--- src/rtl/gfx_fetch_pkg.sv ---
// Shared defaults, FSM state encoding and a constant clog2 helper for the pixel fetcher.
package gfx_fetch_pkg;

  localparam int PF_DATA_W    = 32;
  localparam int PF_ADDR_W    = 17;
  localparam int PF_NUM_ADDRS = 115200;

  // state | meaning:  IDLE no fetching | RUN fetch and deal | DRAIN discard stale responses
  typedef enum logic [1:0] {
    ST_IDLE  = 2'd0,
    ST_RUN   = 2'd1,
    ST_DRAIN = 2'd2
  } state_t;

  function automatic int clog2(input int value);
    int r;
    r = 0;
    for (int i = 0; i < 31; i++) begin
      if ((1 << i) < value) r = i + 1;
    end
    return r;
  endfunction

endpackage

--- src/rtl/fetch_fifo.sv ---
// Synchronous FIFO with occupancy count; flush clears pointers and wins over push/pop.
module fetch_fifo
  import gfx_fetch_pkg::*;
#(
  parameter int DEPTH  = 8,
  parameter int DATA_W = 32
) (
  input  logic                    clk,
  input  logic                    rst_,
  input  logic                    push_i,
  input  logic                    pop_i,
  input  logic                    flush_i,
  input  logic [DATA_W-1:0]       wdata_i,
  output logic [DATA_W-1:0]       rdata_o,
  output logic [clog2(DEPTH):0]   count_o,
  output logic                    full_o,
  output logic                    empty_o
);
  localparam int AW = clog2(DEPTH);
  localparam int CW = AW + 1;

  logic [DATA_W-1:0] mem_q [DEPTH];
  logic [AW-1:0]     wr_q, rd_q;
  logic [CW-1:0]     cnt_q;
  logic              do_push, do_pop;

  assign empty_o = (cnt_q == '0);
  assign full_o  = (cnt_q == CW'(DEPTH));
  assign do_pop  = pop_i & ~empty_o;
  assign do_push = push_i & (~full_o | do_pop);
  assign count_o = cnt_q;
  assign rdata_o = mem_q[rd_q];

  always_ff @(posedge clk or negedge rst_) begin
    if (!rst_) begin
      wr_q  <= '0;
      rd_q  <= '0;
      cnt_q <= '0;
    end else if (flush_i) begin
      wr_q  <= '0;
      rd_q  <= '0;
      cnt_q <= '0;
    end else begin
      if (do_push) wr_q <= wr_q + AW'(1);
      if (do_pop)  rd_q <= rd_q + AW'(1);
      cnt_q <= cnt_q + CW'(do_push) - CW'(do_pop);
    end
  end

  // Storage carries no reset; only the pointers define what is valid.
  always_ff @(posedge clk) begin
    if (do_push && !flush_i) mem_q[wr_q] <= wdata_i;
  end

endmodule

--- src/rtl/pixel_fetch_mc.sv ---
// Multi-channel pixel fetcher: credit-limited sequential reads, FIFO buffering, round-robin deal.
// Defining FETCH_STATS_EN adds the underrun_cnt / frame_cnt statistics outputs.
module pixel_fetch_mc
  import gfx_fetch_pkg::*;
#(
  parameter int DATA_W    = PF_DATA_W,
  parameter int ADDR_W    = PF_ADDR_W,
  parameter int NUM_ADDRS = PF_NUM_ADDRS,
  parameter int DEPTH     = 8,
  parameter int NUM_CH    = 3
) (
  input  logic              clk,
  input  logic              rst_,
  input  logic              start,
  input  logic              stop,
  input  logic [ADDR_W-1:0] base_addr,
  output logic [ADDR_W-1:0] req_addr,
  output logic              req_rts,
  input  logic              req_rtr,
  input  logic [DATA_W-1:0] rsp_data,
  input  logic              rsp_vld,
  output logic [DATA_W-1:0] out_data,
  output logic [NUM_CH-1:0] ch_rts,
  input  logic [NUM_CH-1:0] ch_rtr,
  output logic              frame_done,
  output logic              busy,
  output logic              err_ovf
`ifdef FETCH_STATS_EN
  ,
  output logic [31:0]       underrun_cnt,
  output logic [15:0]       frame_cnt
`endif
);
  localparam int CW  = clog2(DEPTH) + 1;
  localparam int OW  = (NUM_ADDRS > 1) ? clog2(NUM_ADDRS) : 1;
  localparam int CHW = (NUM_CH > 1) ? clog2(NUM_CH) : 1;

  state_t            state_q, state_d;
  logic [ADDR_W-1:0] base_q;
  logic [OW-1:0]     fetch_off_q, pop_off_q;
  logic [CW-1:0]     outst_q, drop_q, inflight_d, fifo_cnt;
  logic [CHW-1:0]    cur_ch_q;
  logic              frame_done_q, err_ovf_q;
  logic              fifo_full, fifo_empty, credit_ok;
  logic              req_xfc, pop_xfc, rsp_keep, rsp_drop;

  function automatic logic [OW-1:0] off_inc(input logic [OW-1:0] off);
    return (off == OW'(NUM_ADDRS - 1)) ? '0 : off + OW'(1);
  endfunction

  function automatic logic [CHW-1:0] ch_inc(input logic [CHW-1:0] ch);
    return (ch == CHW'(NUM_CH - 1)) ? '0 : ch + CHW'(1);
  endfunction

  fetch_fifo #(.DEPTH(DEPTH), .DATA_W(DATA_W)) u_fifo (
    .clk     (clk),
    .rst_    (rst_),
    .push_i  (rsp_keep),
    .pop_i   (pop_xfc),
    .flush_i (start),
    .wdata_i (rsp_data),
    .rdata_o (out_data),
    .count_o (fifo_cnt),
    .full_o  (fifo_full),
    .empty_o (fifo_empty)
  );

  assign credit_ok = ({1'b0, outst_q} + {1'b0, fifo_cnt}) < (CW + 1)'(DEPTH);
  assign req_rts   = (state_q == ST_RUN) & credit_ok;
  assign req_xfc   = req_rts & req_rtr;
  assign rsp_keep  = rsp_vld & (drop_q == '0);
  assign rsp_drop  = rsp_vld & (drop_q != '0);
  assign req_addr  = base_q + ADDR_W'(fetch_off_q);

  always_comb begin
    ch_rts = '0;
    for (int k = 0; k < NUM_CH; k++) begin
      ch_rts[k] = ~fifo_empty & (int'(cur_ch_q) == k);
    end
  end

  // A handover coinciding with start is void: the FIFO is flushed that cycle.
  assign pop_xfc = (|(ch_rts & ch_rtr)) & ~start;

  // Everything still in flight once this cycle settles is stale after a start.
  assign inflight_d = outst_q + drop_q + CW'(req_xfc) - CW'(rsp_vld);

  always_comb begin
    state_d = state_q;
    case (state_q)
      ST_IDLE:  state_d = ST_IDLE;
      ST_RUN:   if (stop) state_d = ST_IDLE;
      ST_DRAIN: if (drop_q == '0) state_d = ST_RUN;
      default:  state_d = ST_IDLE;
    endcase
    if (start) state_d = (inflight_d == '0) ? ST_RUN : ST_DRAIN;
  end

  always_ff @(posedge clk or negedge rst_) begin
    if (!rst_) state_q <= ST_IDLE;
    else       state_q <= state_d;
  end

  always_ff @(posedge clk or negedge rst_) begin
    if (!rst_) begin
      base_q       <= '0;
      fetch_off_q  <= '0;
      pop_off_q    <= '0;
      outst_q      <= '0;
      drop_q       <= '0;
      cur_ch_q     <= '0;
      frame_done_q <= 1'b0;
      err_ovf_q    <= 1'b0;
    end else begin
      frame_done_q <= pop_xfc & (pop_off_q == OW'(NUM_ADDRS - 1));
      err_ovf_q    <= err_ovf_q | (rsp_vld & fifo_full);
      if (start) begin
        base_q      <= base_addr;
        fetch_off_q <= '0;
        pop_off_q   <= '0;
        cur_ch_q    <= '0;
        outst_q     <= '0;
        drop_q      <= inflight_d;
      end else begin
        if (req_xfc) fetch_off_q <= off_inc(fetch_off_q);
        if (pop_xfc) begin
          pop_off_q <= off_inc(pop_off_q);
          cur_ch_q  <= ch_inc(cur_ch_q);
        end
        outst_q <= outst_q + CW'(req_xfc) - CW'(rsp_keep);
        drop_q  <= drop_q - CW'(rsp_drop);
      end
    end
  end

  assign frame_done = frame_done_q;
  assign err_ovf    = err_ovf_q;
  assign busy       = (state_q != ST_IDLE) | ~fifo_empty;

`ifdef FETCH_STATS_EN
  always_ff @(posedge clk or negedge rst_) begin
    if (!rst_) begin
      underrun_cnt <= '0;
      frame_cnt    <= '0;
    end else if (start) begin
      underrun_cnt <= '0;
      frame_cnt    <= '0;
    end else begin
      if ((state_q == ST_RUN) && fifo_empty && (underrun_cnt != '1))
        underrun_cnt <= underrun_cnt + 32'd1;
      if (frame_done_q) frame_cnt <= frame_cnt + 16'd1;
    end
  end
`else
  // Statistics build option off: no counters, datapath unchanged.
`endif

endmodule
--- config.mk ---
export PLATFORM = ihp-sg13g2
export DESIGN_NAME = pixel_fetch_mc
export DESIGN_NICKNAME = d
export VERILOG_FILES = /design/src/rtl/gfx_fetch_pkg.sv /design/src/rtl/fetch_fifo.sv /design/src/rtl/pixel_fetch_mc.sv
export SDC_FILE = /design/constraint.sdc
export NUM_CORES = 1
export LEC_CHECK = 0
export BUFFER_PORTS_ARGS = -buffer_cell sg13g2_buf_2
export CAP_MARGIN = 20
export CELL_PAD_IN_SITES_DETAIL_PLACEMENT = 1
export CELL_PAD_IN_SITES_GLOBAL_PLACEMENT = 1
export CORE_ASPECT_RATIO = 1.5
export CORE_MARGIN = 22
export CORE_UTILIZATION = 46
export CTS_CLUSTER_SIZE = 4
export DETAILED_ROUTE_END_ITERATION = 10
export PLACE_DENSITY_LB_ADDON = 0.1
export SLEW_MARGIN = 25
export SYNTH_ARGS = -nofsm -noshare
export SYNTH_HDL_FRONTEND = slang
export SYNTH_SLANG_ARGS = --single-unit
--- constraint.sdc ---
create_clock -name clk -period 1.5 [get_ports clk]
set_input_delay 0 -clock clk [delete_from_list [all_inputs] [get_ports clk]]
set_output_delay 0 -clock clk [all_outputs]
set_load 0.01 [all_outputs]
--- ihp-sg13g2_excerpts/config.mk ---
# Excerpt of ihp-sg13g2/config.mk
# The design's config.mk overrides what is set with ?=.
export DONT_USE_CELLS += \
sg13g2_lgcp_1 \
sg13g2_sighold \
sg13g2_slgcp_1 \
sg13g2_dfrbp_2
export MIN_ROUTING_LAYER    ?= Metal2
export MAX_ROUTING_LAYER    ?= Metal5
--- ihp-sg13g2_excerpts/tech.lef ---
# Excerpt of ihp-sg13g2/lef/sg13g2_tech.lef
LAYER Metal1
  TYPE ROUTING ;
  DIRECTION HORIZONTAL ;
  PITCH 0.42 ;
  WIDTH 0.16 ;
END Metal1
LAYER Metal2
  TYPE ROUTING ;
  DIRECTION VERTICAL ;
  PITCH 0.48 ;
  WIDTH 0.20 ;
END Metal2
LAYER Metal3
  TYPE ROUTING ;
  DIRECTION HORIZONTAL ;
  PITCH 0.42 ;
  WIDTH 0.20 ;
END Metal3
LAYER Metal4
  TYPE ROUTING ;
  DIRECTION VERTICAL ;
  PITCH 0.48 ;
  WIDTH 0.20 ;
END Metal4
LAYER Metal5
  TYPE ROUTING ;
  DIRECTION HORIZONTAL ;
  PITCH 0.42 ;
  WIDTH 0.20 ;
END Metal5
# Excerpt of ihp-sg13g2/lef/sg13g2_stdcell.lef
SITE CoreSite
  CLASS CORE ;
  SIZE 0.48 BY 3.78 ;
END CoreSite
--- ihp-sg13g2_excerpts/setRC.tcl ---
# Excerpt of ihp-sg13g2/setRC.tcl
# kohm/um and pF/um, for estimates until the routed wires are extracted.
set_layer_rc -layer Metal2 -resistance 2.53519E-03 -capacitance 1.69121E-04
set_layer_rc -layer Metal3 -resistance 1.54329E-03 -capacitance 1.82832E-04
set_layer_rc -layer Metal4 -resistance 6.31424E-04 -capacitance 1.66454E-04
set_layer_rc -layer Metal5 -resistance 6.84051E-04 -capacitance 8.57431E-05
set_wire_rc -signal -resistance 2.07259E-03 -capacitance 1.73072E-04
set_wire_rc -clock -resistance 2.48603E-03 -capacitance 1.44812E-04
--- ihp-sg13g2_excerpts/cells.lib ---
/* An excerpt, not the whole library; the values are those that the flow read. It holds, for a
   selection of cell families, the type with the most total area after synthesis of the first run.
   Some cells of the worst setup path after layout of the first run are included. Some of that
   path's arcs have their delay table, in full. Of an arc's conditions, only those that set its
   delay on the path are kept. Other cells, attributes and tables are omitted. */
/* ihp-sg13g2/lib/sg13g2_stdcell_typ_1p20V_25C.lib */
library (sg13g2_stdcell_typ_1p20V_25C) {
  delay_model : table_lookup;
  capacitive_load_unit (1,pf);
  leakage_power_unit : "1pW";
  time_unit : "1ns";
  voltage_unit : "1V";
  nom_temperature : 25;
  nom_voltage : 1.2;
  operating_conditions (sg13g2_stdcell_typ_1p20V_25C) {
    process : 1;
    temperature : 25;
    voltage : 1.2;
  }
  lu_table_template (TIMING_DELAY_7x7ds1) {
    variable_1 : input_net_transition;
    variable_2 : total_output_net_capacitance;
  }
  cell (sg13g2_a221oi_1) {
    area : 14.5152;
    pin (Y) {
      direction : "output";
      function : "!((A1*A2)+(B1*B2)+C1)";
      max_capacitance : 0.3;
      timing () {
        related_pin : "A1";
        timing_sense : negative_unate;
        timing_type : combinational;
        when : "(A2 * !B1 * !B2 * !C1)";
        cell_fall (TIMING_DELAY_7x7ds1) {
          index_1 ("0.0186, 0.0966, 0.174, 0.3294, 0.6408, 1.263, 2.5074");
          index_2 ("0.001, 0.0234, 0.039, 0.0648, 0.108, 0.18, 0.3");
          values ( \
            "0.0513112, 0.151401, 0.216943, 0.323935, 0.502083, 0.797444, 1.28912", \
            "0.0874307, 0.193523, 0.25923, 0.36619, 0.54412, 0.839857, 1.33134", \
            "0.111719, 0.232021, 0.300224, 0.408135, 0.586031, 0.881494, 1.37388", \
            "0.147314, 0.294523, 0.372509, 0.488092, 0.669152, 0.964636, 1.45568", \
            "0.197578, 0.389442, 0.485829, 0.623048, 0.824796, 1.13196, 1.62447", \
            "0.264848, 0.524419, 0.650969, 0.827479, 1.07415, 1.42764, 1.95458", \
            "0.351872, 0.70733, 0.880998, 1.11602, 1.44133, 1.88687, 2.51316" \
          );
        }
      }
    }
    pin (A1) {
      direction : "input";
      capacitance : 0.00296655;
      rise_capacitance : 0.00294125;
      fall_capacitance : 0.00299185;
    }
    pin (A2) {
      direction : "input";
      capacitance : 0.00300247;
      rise_capacitance : 0.00305076;
      fall_capacitance : 0.00295419;
    }
    pin (B1) {
      direction : "input";
      capacitance : 0.00292453;
      rise_capacitance : 0.00291621;
      fall_capacitance : 0.00293285;
    }
    pin (B2) {
      direction : "input";
      capacitance : 0.00302059;
      rise_capacitance : 0.00308525;
      fall_capacitance : 0.00295594;
    }
    pin (C1) {
      direction : "input";
      capacitance : 0.0028559;
      rise_capacitance : 0.00293337;
      fall_capacitance : 0.00277843;
    }
  }
  cell (sg13g2_buf_2) {
    area : 9.072;
    pin (X) {
      direction : "output";
      function : "A";
      max_capacitance : 0.6;
      timing () {
        related_pin : "A";
        timing_sense : positive_unate;
        timing_type : combinational;
        cell_rise (TIMING_DELAY_7x7ds1) {
          index_1 ("0.0186, 0.0966, 0.174, 0.3294, 0.6408, 1.263, 2.5074");
          index_2 ("0.001, 0.0468, 0.078, 0.1296, 0.216, 0.36, 0.6");
          values ( \
            "0.0560683, 0.126202, 0.169967, 0.241918, 0.362315, 0.562233, 0.895548", \
            "0.0935084, 0.164723, 0.20844, 0.280341, 0.400506, 0.601202, 0.934418", \
            "0.117733, 0.190429, 0.234213, 0.306203, 0.42641, 0.626761, 0.960431", \
            "0.152792, 0.229717, 0.272788, 0.344359, 0.46425, 0.664215, 0.997503", \
            "0.200937, 0.287749, 0.330368, 0.401223, 0.520785, 0.719891, 1.05289", \
            "0.26609, 0.368462, 0.411913, 0.48229, 0.601108, 0.800279, 1.13212", \
            "0.354724, 0.48041, 0.528316, 0.600564, 0.719995, 0.917843, 1.24889" \
          );
        }
      }
    }
    pin (A) {
      direction : "input";
      capacitance : 0.00261926;
      rise_capacitance : 0.002663;
      fall_capacitance : 0.00257552;
    }
  }
  cell (sg13g2_dfrbpq_1) {
    area : 48.9888;
    cell_leakage_power : 510.516;
    pin (Q) {
      direction : "output";
      function : "IQ";
      max_capacitance : 0.3;
    }
    pin (CLK) {
      direction : "input";
      capacitance : 0.00276968;
      rise_capacitance : 0.00296935;
      fall_capacitance : 0.00253673;
    }
    pin (D) {
      direction : "input";
      capacitance : 0.00141962;
      rise_capacitance : 0.00140953;
      fall_capacitance : 0.00142972;
    }
    pin (RESET_B) {
      direction : "input";
      capacitance : 0.00508666;
      rise_capacitance : 0.00509659;
      fall_capacitance : 0.00507838;
    }
    ff (IQ,IQN) {
      clear : "RESET_B'";
      clocked_on : "CLK";
      next_state : "D";
    }
  }
  cell (sg13g2_mux2_1) {
    area : 18.144;
    cell_leakage_power : 246.339;
    pin (X) {
      direction : "output";
      function : "(!S*A0)+(S*A1)";
      max_capacitance : 0.3;
    }
    pin (A0) {
      direction : "input";
      capacitance : 0.00278055;
      rise_capacitance : 0.00282301;
      fall_capacitance : 0.00273808;
    }
    pin (A1) {
      direction : "input";
      capacitance : 0.00288461;
      rise_capacitance : 0.0029269;
      fall_capacitance : 0.00284232;
    }
    pin (S) {
      direction : "input";
      capacitance : 0.00505031;
      rise_capacitance : 0.00509659;
      fall_capacitance : 0.00500403;
    }
  }
  cell (sg13g2_xnor2_1) {
    area : 14.5152;
    cell_leakage_power : 194.767;
    pin (Y) {
      direction : "output";
      function : "!(A^B)";
      max_capacitance : 0.3;
      timing () {
        related_pin : "B";
        timing_sense : positive_unate;
        timing_type : combinational;
        when : "A";
        cell_rise (TIMING_DELAY_7x7ds1) {
          index_1 ("0.0186, 0.0966, 0.174, 0.3294, 0.6408, 1.263, 2.5074");
          index_2 ("0.001, 0.0234, 0.039, 0.0648, 0.108, 0.18, 0.3");
          values ( \
            "0.0680719, 0.134896, 0.177704, 0.248856, 0.36832, 0.567506, 0.899342", \
            "0.100331, 0.168662, 0.211868, 0.283028, 0.402285, 0.601294, 0.933372", \
            "0.121679, 0.190904, 0.234317, 0.305513, 0.424818, 0.623668, 0.955764", \
            "0.151833, 0.223555, 0.266759, 0.337825, 0.457747, 0.656362, 0.988317", \
            "0.193827, 0.272249, 0.315637, 0.386263, 0.505466, 0.704191, 1.03646", \
            "0.248798, 0.339586, 0.384086, 0.45566, 0.573466, 0.77121, 1.1025", \
            "0.320612, 0.432492, 0.480335, 0.552726, 0.672576, 0.87284, 1.20327" \
          );
        }
      }
    }
    pin (A) {
      direction : "input";
      capacitance : 0.00562179;
      rise_capacitance : 0.00565498;
      fall_capacitance : 0.0055886;
    }
    pin (B) {
      direction : "input";
      capacitance : 0.00508831;
      rise_capacitance : 0.00510961;
      fall_capacitance : 0.00506701;
    }
  }
}
; ---- Cells and area after synthesis of the first run, for the excerpt's cell types
[synth_cells_by_type]
columns = lib_cell, count, area_um2
row1 = dfrbpq_1, 331, 16215.3
row2 = mux2_1, 306, 5552.1
row3 = xnor2_1, 50, 725.8
row4 = buf_2, 13, 117.9
row5 = a221oi_1, 8, 116.1
row6 = types not in the excerpt (33), 544, 7007.0
row7 = total, 1252, 29734.2

; ---- Worst setup path after layout of the first run, arc by arc
; With extracted wires. A load is pins plus wire; the timer also models wire resistance, so a delay can differ from the table's value at that load.
[layout_launch]
path_kind = reg2out
launch_clk_at_ns = 0.3180
[layout_arcs]
columns = lib_cell, arc, edge_in_out, wire_delay_in_ns, input_transition_ns, output_load_pF, arc_delay_ns, t_out_ns
row1 = dfrbpq_2, CLK -> Q, rise -> fall, 0.0000, 0.0202, 0.0125, 0.1832, 0.5013
row2 = a22oi_1, A2 -> Y, fall -> rise, 0.0001, 0.0325, 0.0104, 0.1221, 0.6235
row3 = nor3_2, B -> Y, rise -> fall, 0.0001, 0.1229, 0.0090, 0.0721, 0.6957
row4 = a21oi_2, B1 -> Y, fall -> rise, 0.0001, 0.0448, 0.0091, 0.0737, 0.7695
row5 = a21o_1, A1 -> X, rise -> rise, 0.0001, 0.0654, 0.0086, 0.1262, 0.8959
row6 = a221oi_1, A1 -> Y, rise -> fall, 0.0001, 0.0488, 0.0084, 0.0990, 0.9950
row7 = or2_1, B -> X, fall -> fall, 0.0001, 0.0961, 0.0132, 0.1534, 1.1485
row8 = a221oi_1, A1 -> Y, fall -> rise, 0.0001, 0.0579, 0.0129, 0.2278, 1.3764
row9 = a221oi_1, C1 -> Y, rise -> fall, 0.0001, 0.2204, 0.0075, 0.0996, 1.4761
row10 = nor4_2, C -> Y, fall -> rise, 0.0001, 0.0967, 0.0090, 0.1638, 1.6399
row11 = xnor2_1, B -> Y, rise -> rise, 0.0001, 0.1404, 0.0051, 0.1251, 1.7652
row12 = buf_2, A -> X, rise -> rise, 0.0001, 0.0890, 0.0161, 0.1132, 1.8784
[layout_capture]
arrival_ns = 1.8787
t_required_ns = 1.5000
setup_slack_ns = -0.3787

==> impl_metrics.env, run 1 <==
export IMPL_finalCritPeriodShare=1.25
export IMPL_nWellTaps=0
export IMPL_ys_ff_latch=331
export IMPL_synth_most_common_cell="dfrbpq_1"
export IMPL_hold_start="req_rtr"
export IMPL_worstSetupEndpointType="primary output"
export IMPL_setup_tns_ns=-45.57
export IMPL_post_route_min_period_ns=1.88
export IMPL_start_util=0.463
export IMPL_path_clk_slew_ns=0.02
export IMPL_fin_cells=1941
export IMPL_synth_area_leaders="dfrbpq_1 (55%), mux2_1 (19%), mux4_1 (8.2%)"
export IMPL_postRouteAntennaNets=0
export IMPL_grt_pass1_wl_mm=92.1
export IMPL_pwr_share_seq=0.417
export IMPL_layout_setup_ws_ns=-0.379
export IMPL_num_io_pins=114
export IMPL_grt_util_metal4=0.000967
export IMPL_grt_max_degree=17
export IMPL_dr_pass1_iters=4
export IMPL_cts_inserted_buffers=100
export IMPL_slew_violations=0
export IMPL_cp_arrival_ns=1.88
export IMPL_reg2reg_slack_ns=-0.22
export IMPL_dr_wl_metal3_mm=23.1
export IMPL_metal4WireLength_microns=685
export IMPL_r2r_start="cur_ch_q[1]"
export IMPL_switchingPower_uw=6340
export IMPL_min_path_type="primary input to register"
export IMPL_synth_area_sq_mm=0.0297
export IMPL_timing_rr_end="u_fifo.mem_q[7][1]"
export IMPL_clkPwrFrac=0.440
export IMPL_outcome="complete, but fails checks"
export IMPL_drv_fanout=1
export IMPL_intPower_uw=27000
export IMPL_yosysWarnings=1
export IMPL_cts_tree="built"
export IMPL_place_congestion=0.505
export IMPL_critical_path_required_ns=1.50
export IMPL_relSlewSlack=0.865
export IMPL_reg2reg_depth=12
export IMPL_core_sq_mm=0.0643
export IMPL_metal3_usage=0.124
export IMPL_route_detailed_wl_per_inst_microns=31.1
export IMPL_avgSynthCellArea_sq_um=23.7
export IMPL_pwr_share_comb=0.143
export IMPL_worst_hold_slack_ns=0.153
export IMPL_via_per_inst=5.72
export IMPL_power_share_switching=0.190
export IMPL_routed_wl_mm=60.4
export IMPL_cts_max_path_buffers=3
export IMPL_dieArea_sq_mm=0.0894
export IMPL_grt_use_total=0.0895
export IMPL_portBuffers=113
export IMPL_finClkSkew_ns=0.00965
export IMPL_drive_gt1_frac=0.198
export IMPL_dp_hpwl_mm=42.1
export IMPL_dieWidth_microns=252
export IMPL_hold_viol=0
export IMPL_overflow=0
export IMPL_fin_area_sq_mm=0.0415
export IMPL_final_core_util=0.646
export IMPL_setup_viol=272
export IMPL_n_antenna_cell=0
export IMPL_htreeDepth=4
export IMPL_grt_pass1_vias=12436
export IMPL_dp_cells=1705
export IMPL_netlist_instances=1252
export IMPL_clk_latency_ns=0.33
export IMPL_wl_metal2_mm=36.5
export IMPL_synth_top_area_frac=0.545
export IMPL_synth_main_ff_cell="dfrbpq_1"
export IMPL_cap_violations=0
export IMPL_hold_depth=6
export IMPL_worstSetupStartpointType="register"
export IMPL_yosysTopAreaCell="dfrbpq_1"
export IMPL_violations="max-fanout violations, negative setup slack"
export IMPL_drtIter0Drc=413
export IMPL_max_vdd_ir_drop_mv=15.9
export IMPL_nets=1987
export IMPL_synth_distinct_cells=38
export IMPL_rsz0062_at_grt="true"
export IMPL_cts_sinks=331
export IMPL_grt_antenna_before_repair=0
export IMPL_dpl_cell_area_sq_mm=0.0339
export IMPL_seq_area_frac_synth=0.545
export IMPL_drc_errors=0
export IMPL_die_y_microns=355
export IMPL_p_per_area_mw_per_mm2=803
export IMPL_grt_busiest_layer="Metal2"
export IMPL_path_class="register to primary output"
export IMPL_tightest_slew_ns=0.339
export IMPL_synthTopCellsByCount="dfrbpq_1 (331), mux2_1 (306), buf_1 (91)"
export IMPL_worst_path_max_fanout=3
export IMPL_hold_path_endpoint="fetch_off_q[0]"
export IMPL_root_buffer="buf_16"
export IMPL_vias=11111
export IMPL_grt_util_metal2=0.245
export IMPL_syn2layout_area_growth_pct=39.6
export IMPL_timing_fmax_ghz=0.532
export IMPL_leakagePower_uw=1.65
export IMPL_rows=82
[cell families (layout without fill, tap and decap cells)]
group / Yosys count / after routing / share of synthesized area
multiplexers: 370 / 370 / 0.269
flip-flops: 331 / 331 / 0.545
AND/OR/NAND/NOR: 242 / 242 / 0.0705
buffers and inverters: 149 / 583 / 0.0480
XOR/XNOR: 83 / 83 / 0.0405
AO/OA/AOI/OAI: 76 / 76 / 0.0266
other: 1 / 256 / 0.000244
[worst max-delay path: stages, from the launching register on]
cell,delay [ns]
dfrbpq_2,0.18
a22oi_1,0.12
nor3_2,0.07
a21oi_2,0.07
a21o_1,0.13
a221oi_1,0.10
or2_1,0.15
a221oi_1,0.23
a221oi_1,0.10
nor4_2,0.16
xnor2_1,0.13
buf_2,0.11
[layer usage]
metal | vias to the layer above | share of wire
Metal3 | 92 | 0.38
Metal1 | 5874 | -
Metal5 | - | 0.00012
Metal4 | 2 | 0.011
Metal2 | 5143 | 0.61
[layout make-up]
cell class | instances | area [sq um]
Sequential cell | 331 | 16200
Tie cell | 256 | 1860
Clock buffer | 113 | 5130
Clock inverter | 1 | 5.44
Timing Repair Buffer | 454 | 5980
Multi-Input combinational cell | 771 | 12200
Inverter | 15 | 94.3
Fill cell | 3451 | 22800
[sequential cells by signal (all words and copies together), names as in the netlist]
signal and count:
u_fifo.mem_q 256, base_q 17, fetch_off_q 17, pop_off_q 17, drop_q 4, outst_q 4
u_fifo.count_o 4, u_fifo.rd_q 3, u_fifo.wr_q 3, cur_ch_q 2, state_q 2, err_ovf 1
frame_done 1
[cells in the final DEF, fill, tap and decap left out, types with 3 or more instances in the layout]
cell type	Yosys	routed
nand2_1	52	47
and4_1	4	3
or3_1	3	3
nand2_2	1	6
o21ai_1	27	27
and2_2	0	4
mux4_1	64	64
dlygate4sd3_1	0	53
dfrbpq_1	331	322
buf_8	14	33
nor4_2	3	3
tiehi	1	256
buf_4	16	6
or2_1	7	7
inv_1	14	15
mux2_1	306	306
dfrbpq_2	0	9
nand4_1	10	10
nand3_1	22	22
a22oi_1	6	6
a21o_1	10	10
a221oi_1	8	8
xor2_1	33	33
xnor2_1	50	50
nor3_1	15	9
buf_1	91	186
buf_2	13	140
buf_16	0	149
and2_1	15	11
a21oi_2	2	9
nor2_1	80	76
nor2b_2	1	5
nor2_2	4	8
nand2b_1	6	6
nor3_2	2	8
nor2b_1	9	5
a21oi_1	23	16
[how the worst max path moves through the flow]
stage,startpoint,to,slack (ns),cells past startpoint
3_3_place_gp,cur_ch_q[1],u_fifo.mem_q[6][13],-0.17,13
3_5_place_dp,cur_ch_q[1],u_fifo.mem_q[6][5],-0.23,13
2_1_floorplan,cur_ch_q[1],u_fifo.mem_q[1][0],-0.15,12
6_report,base_q[1],req_addr[16],-0.38,11
4_1_cts,fetch_off_q[1],req_addr[16],-0.45,11
5_1_grt,base_q[1],req_addr[16],-0.55,11
[stage by stage]
step	power (uW)	setup WS, ns
finish	33300	-0.379
CTS	33300	-0.448
global route	34300	-0.548
global placement	18300	-0.167
detailed placement	18400	-0.225
floorplan	16700	-0.148
[power groups by stage]
stage	sequential, uW	clock [uW]	combinational, uW
final	13900	14700	4780
after global routing	14000	15200	5210
after CTS	13900	14700	4710
after detailed placement	13900	0	4440
after global placement	13900	0	4360
after floorplan	13800	0	2970
[repair_timing]
item | in CTS | in global routing
setup buffers | 56 | 35
hold buffers | 53 | 0
pin swaps | 26 | 33
gates resized for setup | 73 | 54
endpoints found under the hold margin | 281 | 0
endpoints found under the setup margin | 308 | 311
Power figures use the tool's default switching activity.
==> run 2, diff against run 1 <==
--- a/config.mk
+++ b/config.mk
@@ -6,5 +6,5 @@
 export NUM_CORES = 1
 export LEC_CHECK = 0
-export BUFFER_PORTS_ARGS = -buffer_cell sg13g2_buf_2
+export BUFFER_PORTS_ARGS = -buffer_cell sg13g2_buf_4
 export CAP_MARGIN = 20
 export CELL_PAD_IN_SITES_DETAIL_PLACEMENT = 1
==> constraint.sdc (replaced) <==
create_clock -name clk -period 1.5 [get_ports clk]
set_input_delay 0.375 -clock clk [delete_from_list [all_inputs] [get_ports clk]]
set_output_delay 0.375 -clock clk [all_outputs]
set_load 0.01 [all_outputs]
==> run 2 against run 1 <==
The flow still finishes with violations (max-fanout violations, negative setup slack). First-iteration DRC count rose by 16%. Design area rose by 2.1%. Largest power group unchanged. Routed wire length rose by 4.2%. Clock skew fell by 0.00075 ns. Total power rose by 2.0%. Sequential power barely moved. Critical path depth rose by 2. Critical path type unchanged. Flip-flop and latch count did not move. Combinational power rose by 14%.
==> impl_metrics.env, run 2 (synthesized netlist as in run 1, its figures left out) <==
export IMPL_finClkSkew_ns=0.00890
export IMPL_grt_busiest_layer="Metal2"
export IMPL_root_buffer="buf_16"
export IMPL_finalPower_uw=34000
export IMPL_path_class="register to primary output"
export IMPL_dr_wl_metal3_mm=23.9
export IMPL_grt_antenna_before_repair=0
export IMPL_core_sq_mm=0.0643
export IMPL_route_detailed_wl_per_inst_microns=32.7
export IMPL_dieWidth_microns=252
export IMPL_layout_commonest_cell="dfrbpq_1"
export IMPL_critPathLaunch="base_q[1]"
export IMPL_setup_tns_ns=-55.00
export IMPL_place_congestion=0.508
export IMPL_syn2layout_area_growth_pct=42.6
export IMPL_pwr_share_seq=0.408
export IMPL_hold_viol=0
export IMPL_drive_gt1_frac=0.238
export IMPL_wl_metal2_mm=38.3
export IMPL_clkPwrFrac=0.431
export IMPL_cap_violations=0
export IMPL_dieArea_sq_mm=0.0894
export IMPL_r2r_start="cur_ch_q[1]"
export IMPL_rsz0062_at_grt="true"
export IMPL_power_share_switching=0.189
export IMPL_metal3_usage=0.130
export IMPL_worst_hold_slack_ns=0.217
export IMPL_finalCritPeriodShare=1.61
export IMPL_cp_arrival_ns=2.04
export IMPL_overflow=0
export IMPL_min_path_type="primary input to register"
export IMPL_clk_latency_ns=0.32
export IMPL_worst_path_max_fanout=4
export IMPL_n_antenna_cell=0
export IMPL_grt_pass1_wl_mm=94.3
export IMPL_grt_max_degree=17
export IMPL_leakagePower_uw=1.62
export IMPL_relSlewSlack=0.907
export IMPL_worstPathCellList="a22oi_1 > nor3_2 > a21oi_2 > buf_1 > a21o_1 > a221oi_1 > buf_1 > or3_1 > a21oi_2 > a221oi_1 > nor4_2 > xnor2_1 > buf_4"
export IMPL_cts_max_path_buffers=3
export IMPL_final_core_util=0.659
export IMPL_vias=11181
export IMPL_start_util=0.463
export IMPL_nets=1970
export IMPL_grt_util_metal2=0.249
export IMPL_via_per_inst=5.81
export IMPL_cts_sinks=331
export IMPL_slew_violations=0
export IMPL_p_per_area_mw_per_mm2=802
export IMPL_htreeDepth=4
export IMPL_setup_viol=309
export IMPL_worstSetupEndpointType="primary output"
export IMPL_largest_register_ffs=256
export IMPL_die_y_microns=355
export IMPL_reg2reg_depth=12
export IMPL_final_cell_mix="dfrbpq_1 (320), mux2_1 (297), tiehi (256)"
export IMPL_max_vdd_ir_drop_mv=18.3
export IMPL_dp_hpwl_mm=42.0
export IMPL_nWellTaps=0
export IMPL_timing_fmax_ghz=0.414
export IMPL_postRouteAntennaNets=0
export IMPL_path_clk_slew_ns=0.02
export IMPL_post_route_min_period_ns=2.42
export IMPL_rows=82
export IMPL_drtIter0Drc=480
export IMPL_dr_pass1_iters=4
export IMPL_portBuffers=113
export IMPL_critical_path_required_ns=1.12
export IMPL_num_io_pins=114
export IMPL_pwr_share_comb=0.160
export IMPL_hold_start="base_addr[5]"
export IMPL_worstSetupStartpointType="register"
export IMPL_critPathMaxStageDelay_ns=0.21
export IMPL_layout_setup_ws_ns=-0.915
export IMPL_routed_wl_mm=62.9
export IMPL_tightest_slew_ns=0.234
export IMPL_drv_fanout=1
export IMPL_grt_util_metal4=0.00135
export IMPL_hold_depth=3
export IMPL_outcome="complete, but fails checks"
export IMPL_violations="max-fanout violations, negative setup slack"
export IMPL_top_register="u_fifo.mem_q"
export IMPL_metal4WireLength_microns=659
export IMPL_drc_errors=0
export IMPL_cts_inserted_buffers=100
export IMPL_cts_hold_buf=0
export IMPL_switchingPower_uw=6420
export IMPL_cts_tree="built"
export IMPL_intPower_uw=27600
export IMPL_grt_pass1_vias=12550
export IMPL_cp_slowest_cell="nor4_2"
export IMPL_grt_use_total=0.0923
export IMPL_place_ws_ns=-0.533
run 2: cell count changes in the layout (fill, tap and decap cells not counted), moves of 7 or more:
cell / change
nand2_2: +7
mux2_1: -9
buf_8: +26
buf_4: +103
mux2_2: +9
buf_1: -10
buf_2: -93
buf_16: +10
nand2_1: -7
dlygate4sd3_1: -53
run 2: what timing repair did:
| item | CTS | global route |
|---|---|---|
| gates cloned | 0 | 0 |
| gates resized for setup | 120 | 113 |
| setup buffers | 75 | 34 |
| endpoints found under the setup margin | 317 | 347 |
| pin swaps | 34 | 49 |
run 2: power groups by stage:
| stage | Combinational [uW] | Clock [uW] | Sequential [uW] |
|---|---|---|---|
| after CTS | 5190 | 14700 | 13900 |
| after global placement | 4760 | 0 | 13900 |
| after global routing | 5920 | 15200 | 14000 |
| final | 5440 | 14700 | 13900 |
| after floorplan | 2990 | 0 | 13800 |
| after detailed placement | 4810 | 0 | 13900 |
run 2: area by class of cell:
class	instances	area [sq um]
Multi-Input combinational cell	771	12300
Timing Repair Buffer	437	6760
Clock buffer	113	5130
Inverter	15	90.7
Tie cell	256	1860
Fill cell	3413	21900
Clock inverter	1	5.44
Sequential cell	331	16200
run 2: final timing paths:
path	endpoint	slack, ns
max in group asynchronous	base_q[0]	0.79
worst max-delay path	req_addr[16]	-0.92
worst max register to register	u_fifo.mem_q[4][0]	-0.24
worst min register to register	err_ovf	0.29
worst min-delay path	base_q[5]	0.22
min in group asynchronous	base_q[6]	0.29
run 2: worst max-delay path, delay by kind of cell, from the launching register on:
kind                   cells  cell delay (ns)
AO/OA/AOI/OAI              6             0.66
XOR/XNOR                   1             0.14
flip-flops                 1             0.18
AND/OR/NAND/NOR            3             0.44
buffers and inverters      3             0.31
run 2: per-layer routing:
layer / up-vias / share of wire
Metal1: 5852 / -
Metal2: 5243 / 0.61
Metal3: 86 / 0.38
Metal4: 0 / 0.010
Metal5: - / 0
run 2: stage by stage:
stage	cell area, sq um	cells
finish	42400	1924
global route	42400	1924
CTS	41700	1915
detailed placement	34800	1732
global placement	34800	1732
floorplan	31800	1507
==> run 3, diff against run 2 <==
Settings changed: CAP_MARGIN 20 to not set, CORE_ASPECT_RATIO 1.5 to not set, CORE_UTILIZATION 46 to 50.
Clock period 1.5 ns to 2.9 ns, I/O delays scaled along.
==> run 3 against run 2 <==
The flow finishes with violations (max-fanout violations). Hold slack better by 0.078 ns. Register-to-register slack better by 0.79 ns. Total power is 50% lower. Clock skew is 0.020 ns higher. Non-clock buffer count is 206 lower. First-iteration DRC count is 37% lower. Critical endpoint unchanged. Largest power group unchanged.
==> impl_metrics.env, run 3 (synthesized netlist as in run 1, its figures left out) <==
export IMPL_top_register="u_fifo.mem_q"
export IMPL_cts_sinks=331
export IMPL_core_sq_mm=0.0589
export IMPL_worst_path_max_fanout=7
export IMPL_worstSetupStartpointType="register"
export IMPL_max_vdd_ir_drop_mv=7.82
export IMPL_final_cell_mix="dfrbpq_1 (326), mux2_1 (306), tiehi (256)"
export IMPL_cts_hold_buf=0
export IMPL_nets=1764
export IMPL_dp_cells=1594
export IMPL_root_buffer="buf_8"
export IMPL_hold_viol=0
export IMPL_metal4WireLength_microns=328
export IMPL_min_path_type="register to register"
export IMPL_nWellTaps=0
export IMPL_reg2reg_depth=10
export IMPL_pwr_share_comb=0.130
export IMPL_dr_pass1_iters=4
export IMPL_fin_cells=1718
export IMPL_grt_pass1_vias=11677
export IMPL_htreeDepth=4
export IMPL_violations="max-fanout violations"
export IMPL_die_y_microns=288
export IMPL_overflow=0
export IMPL_tightest_slew_ns=0.548
export IMPL_dieWidth_microns=288
export IMPL_critPathLaunch="fetch_off_q[1]"
export IMPL_wl_metal2_mm=31.6
export IMPL_dp_hpwl_mm=37.9
export IMPL_leakagePower_uw=1.47
export IMPL_hold_depth=1
export IMPL_grt_max_degree=17
export IMPL_setup_tns_ns=0
export IMPL_n_antenna_cell=0
export IMPL_hold_start="err_ovf"
export IMPL_postRouteAntennaNets=0
export IMPL_via_per_inst=5.92
export IMPL_cts_inserted_buffers=100
export IMPL_num_io_pins=114
export IMPL_dr_wl_metal3_mm=23.3
export IMPL_cts_tree="built"
export IMPL_place_congestion=0.489
export IMPL_drv_fanout=1
export IMPL_clkPwrFrac=0.445
export IMPL_grt_use_total=0.0883
export IMPL_layout_commonest_cell="dfrbpq_1"
export IMPL_syn2layout_area_growth_pct=28.3
export IMPL_setup_viol=0
export IMPL_vias=10177
export IMPL_drive_gt1_frac=0.166
export IMPL_cts_max_path_buffers=3
export IMPL_timing_rr_end="u_fifo.mem_q[7][24]"
export IMPL_r2r_start="u_fifo.count_o[2]"
export IMPL_start_util=0.505
export IMPL_portBuffers=113
export IMPL_outcome="complete, but fails checks"
export IMPL_pwr_share_seq=0.425
export IMPL_slew_violations=0
export IMPL_drtIter0Drc=304
export IMPL_power_share_switching=0.185
export IMPL_hold_path_endpoint="err_ovf"
export IMPL_route_detailed_wl_per_inst_microns=32.1
export IMPL_grt_pass1_wl_mm=85.1
export IMPL_largest_register_ffs=256
export IMPL_path_class="register to primary output"
export IMPL_relSlewSlack=0.782
export IMPL_cap_violations=0
export IMPL_p_per_area_mw_per_mm2=445
export IMPL_critical_path_required_ns=2.17
export IMPL_cp_arrival_ns=2.05
export IMPL_finClkSkew_ns=0.0294
export IMPL_intPower_uw=13800
export IMPL_worstSetupEndpointType="primary output"
export IMPL_drc_errors=0
export IMPL_dieArea_sq_mm=0.0829
export IMPL_grt_antenna_before_repair=0
export IMPL_clk_latency_ns=0.42
export IMPL_reg2reg_slack_ns=0.55
export IMPL_path_clk_slew_ns=0.02
export IMPL_rows=64
export IMPL_post_route_min_period_ns=2.77
export IMPL_timing_fmax_ghz=0.361
export IMPL_routed_wl_mm=55.2
export IMPL_finalCritPeriodShare=0.956
export IMPL_switchingPower_uw=3130
==> run 3: changes by cell type in the layout (fill, tap and decap cells not counted), moves of 9 or more <==
cell,change
buf_1,-94
buf_16,-47
buf_8,-47
buf_2,-33
buf_4,+15
nand2_1,+12
nand2_2,-12
a21oi_1,+9
a21oi_2,-9
mux2_1,+9
mux2_2,-9
==> run 3: how the worst max path moves through the flow <==
stage                                endpoint  cells after the start
after global placement     u_fifo.mem_q[1][9]                     11
after CTS                        req_addr[15]                     11
after global routing             req_addr[16]                     11
final                            req_addr[16]                     11
after detailed placement  u_fifo.mem_q[3][15]                     11
after floorplan                  req_addr[15]                     13
==> run 3: repair_timing <==
action,in CTS,in global routing
setup buffers,1,9
resized for setup,3,5
pin swaps,6,8
endpoints found under the setup margin,4,3
==> run 3: per-layer routing <==
layer / vias up / share of wire / global-route usage
Metal1: 5428 / - / -
Metal3: 55 / 0.42 / 0.136
Metal5: - / 0 / 0
Metal4: 0 / 0.0059 / 0.000422
Metal2: 4694 / 0.57 / 0.226
==> run 3: per-stage QoR <==
stage                     total power [uW]  hold WS, ns  worst slack [ns]  utilization  instance area (sq um)
after global placement                9410        0.280             0.358        0.560                  33000
after global routing                 17500        0.309           -0.0342        0.648                  38200
after floorplan                       8650        0.289             0.668            -                  31600
final                                17000        0.294             0.127        0.648                  38200
after detailed placement              9450        0.291             0.303        0.560                  33000
after CTS                            17100        0.298           0.00444        0.647                  38100
==> run 3: worst max-delay path: stages, from the launching register on <==
cell and delay [ns]:
dfrbpq_2 0.22, a22oi_1 0.14, nor3_2 0.06, a21oi_2 0.08
a21o_1 0.13, a221oi_1 0.10, or2_1 0.17, a221oi_1 0.24
a221oi_1 0.09, nor4_2 0.17, xnor2_1 0.12, buf_4 0.11
==> run 3: final cells by class <==
cell class                      instances  area, sq um
Clock buffer                          113         5100
Clock inverter                          1         5.44
Fill cell                            3139        20700
Inverter                               15         87.1
Multi-Input combinational cell        771        12100
Sequential cell                       331        16200
Tie cell                              256         1860
Timing Repair Buffer                  231         2780
==> run 3: power groups by stage <==
stage / logic [uW] / clock network [uW] / registers, uW
global placement: 2180 / 0 / 7230
finish: 2210 / 7540 / 7210
floorplan: 1520 / 0 / 7120
CTS: 2250 / 7590 / 7210
global route: 2430 / 7820 / 7250
detailed placement: 2210 / 0 / 7240
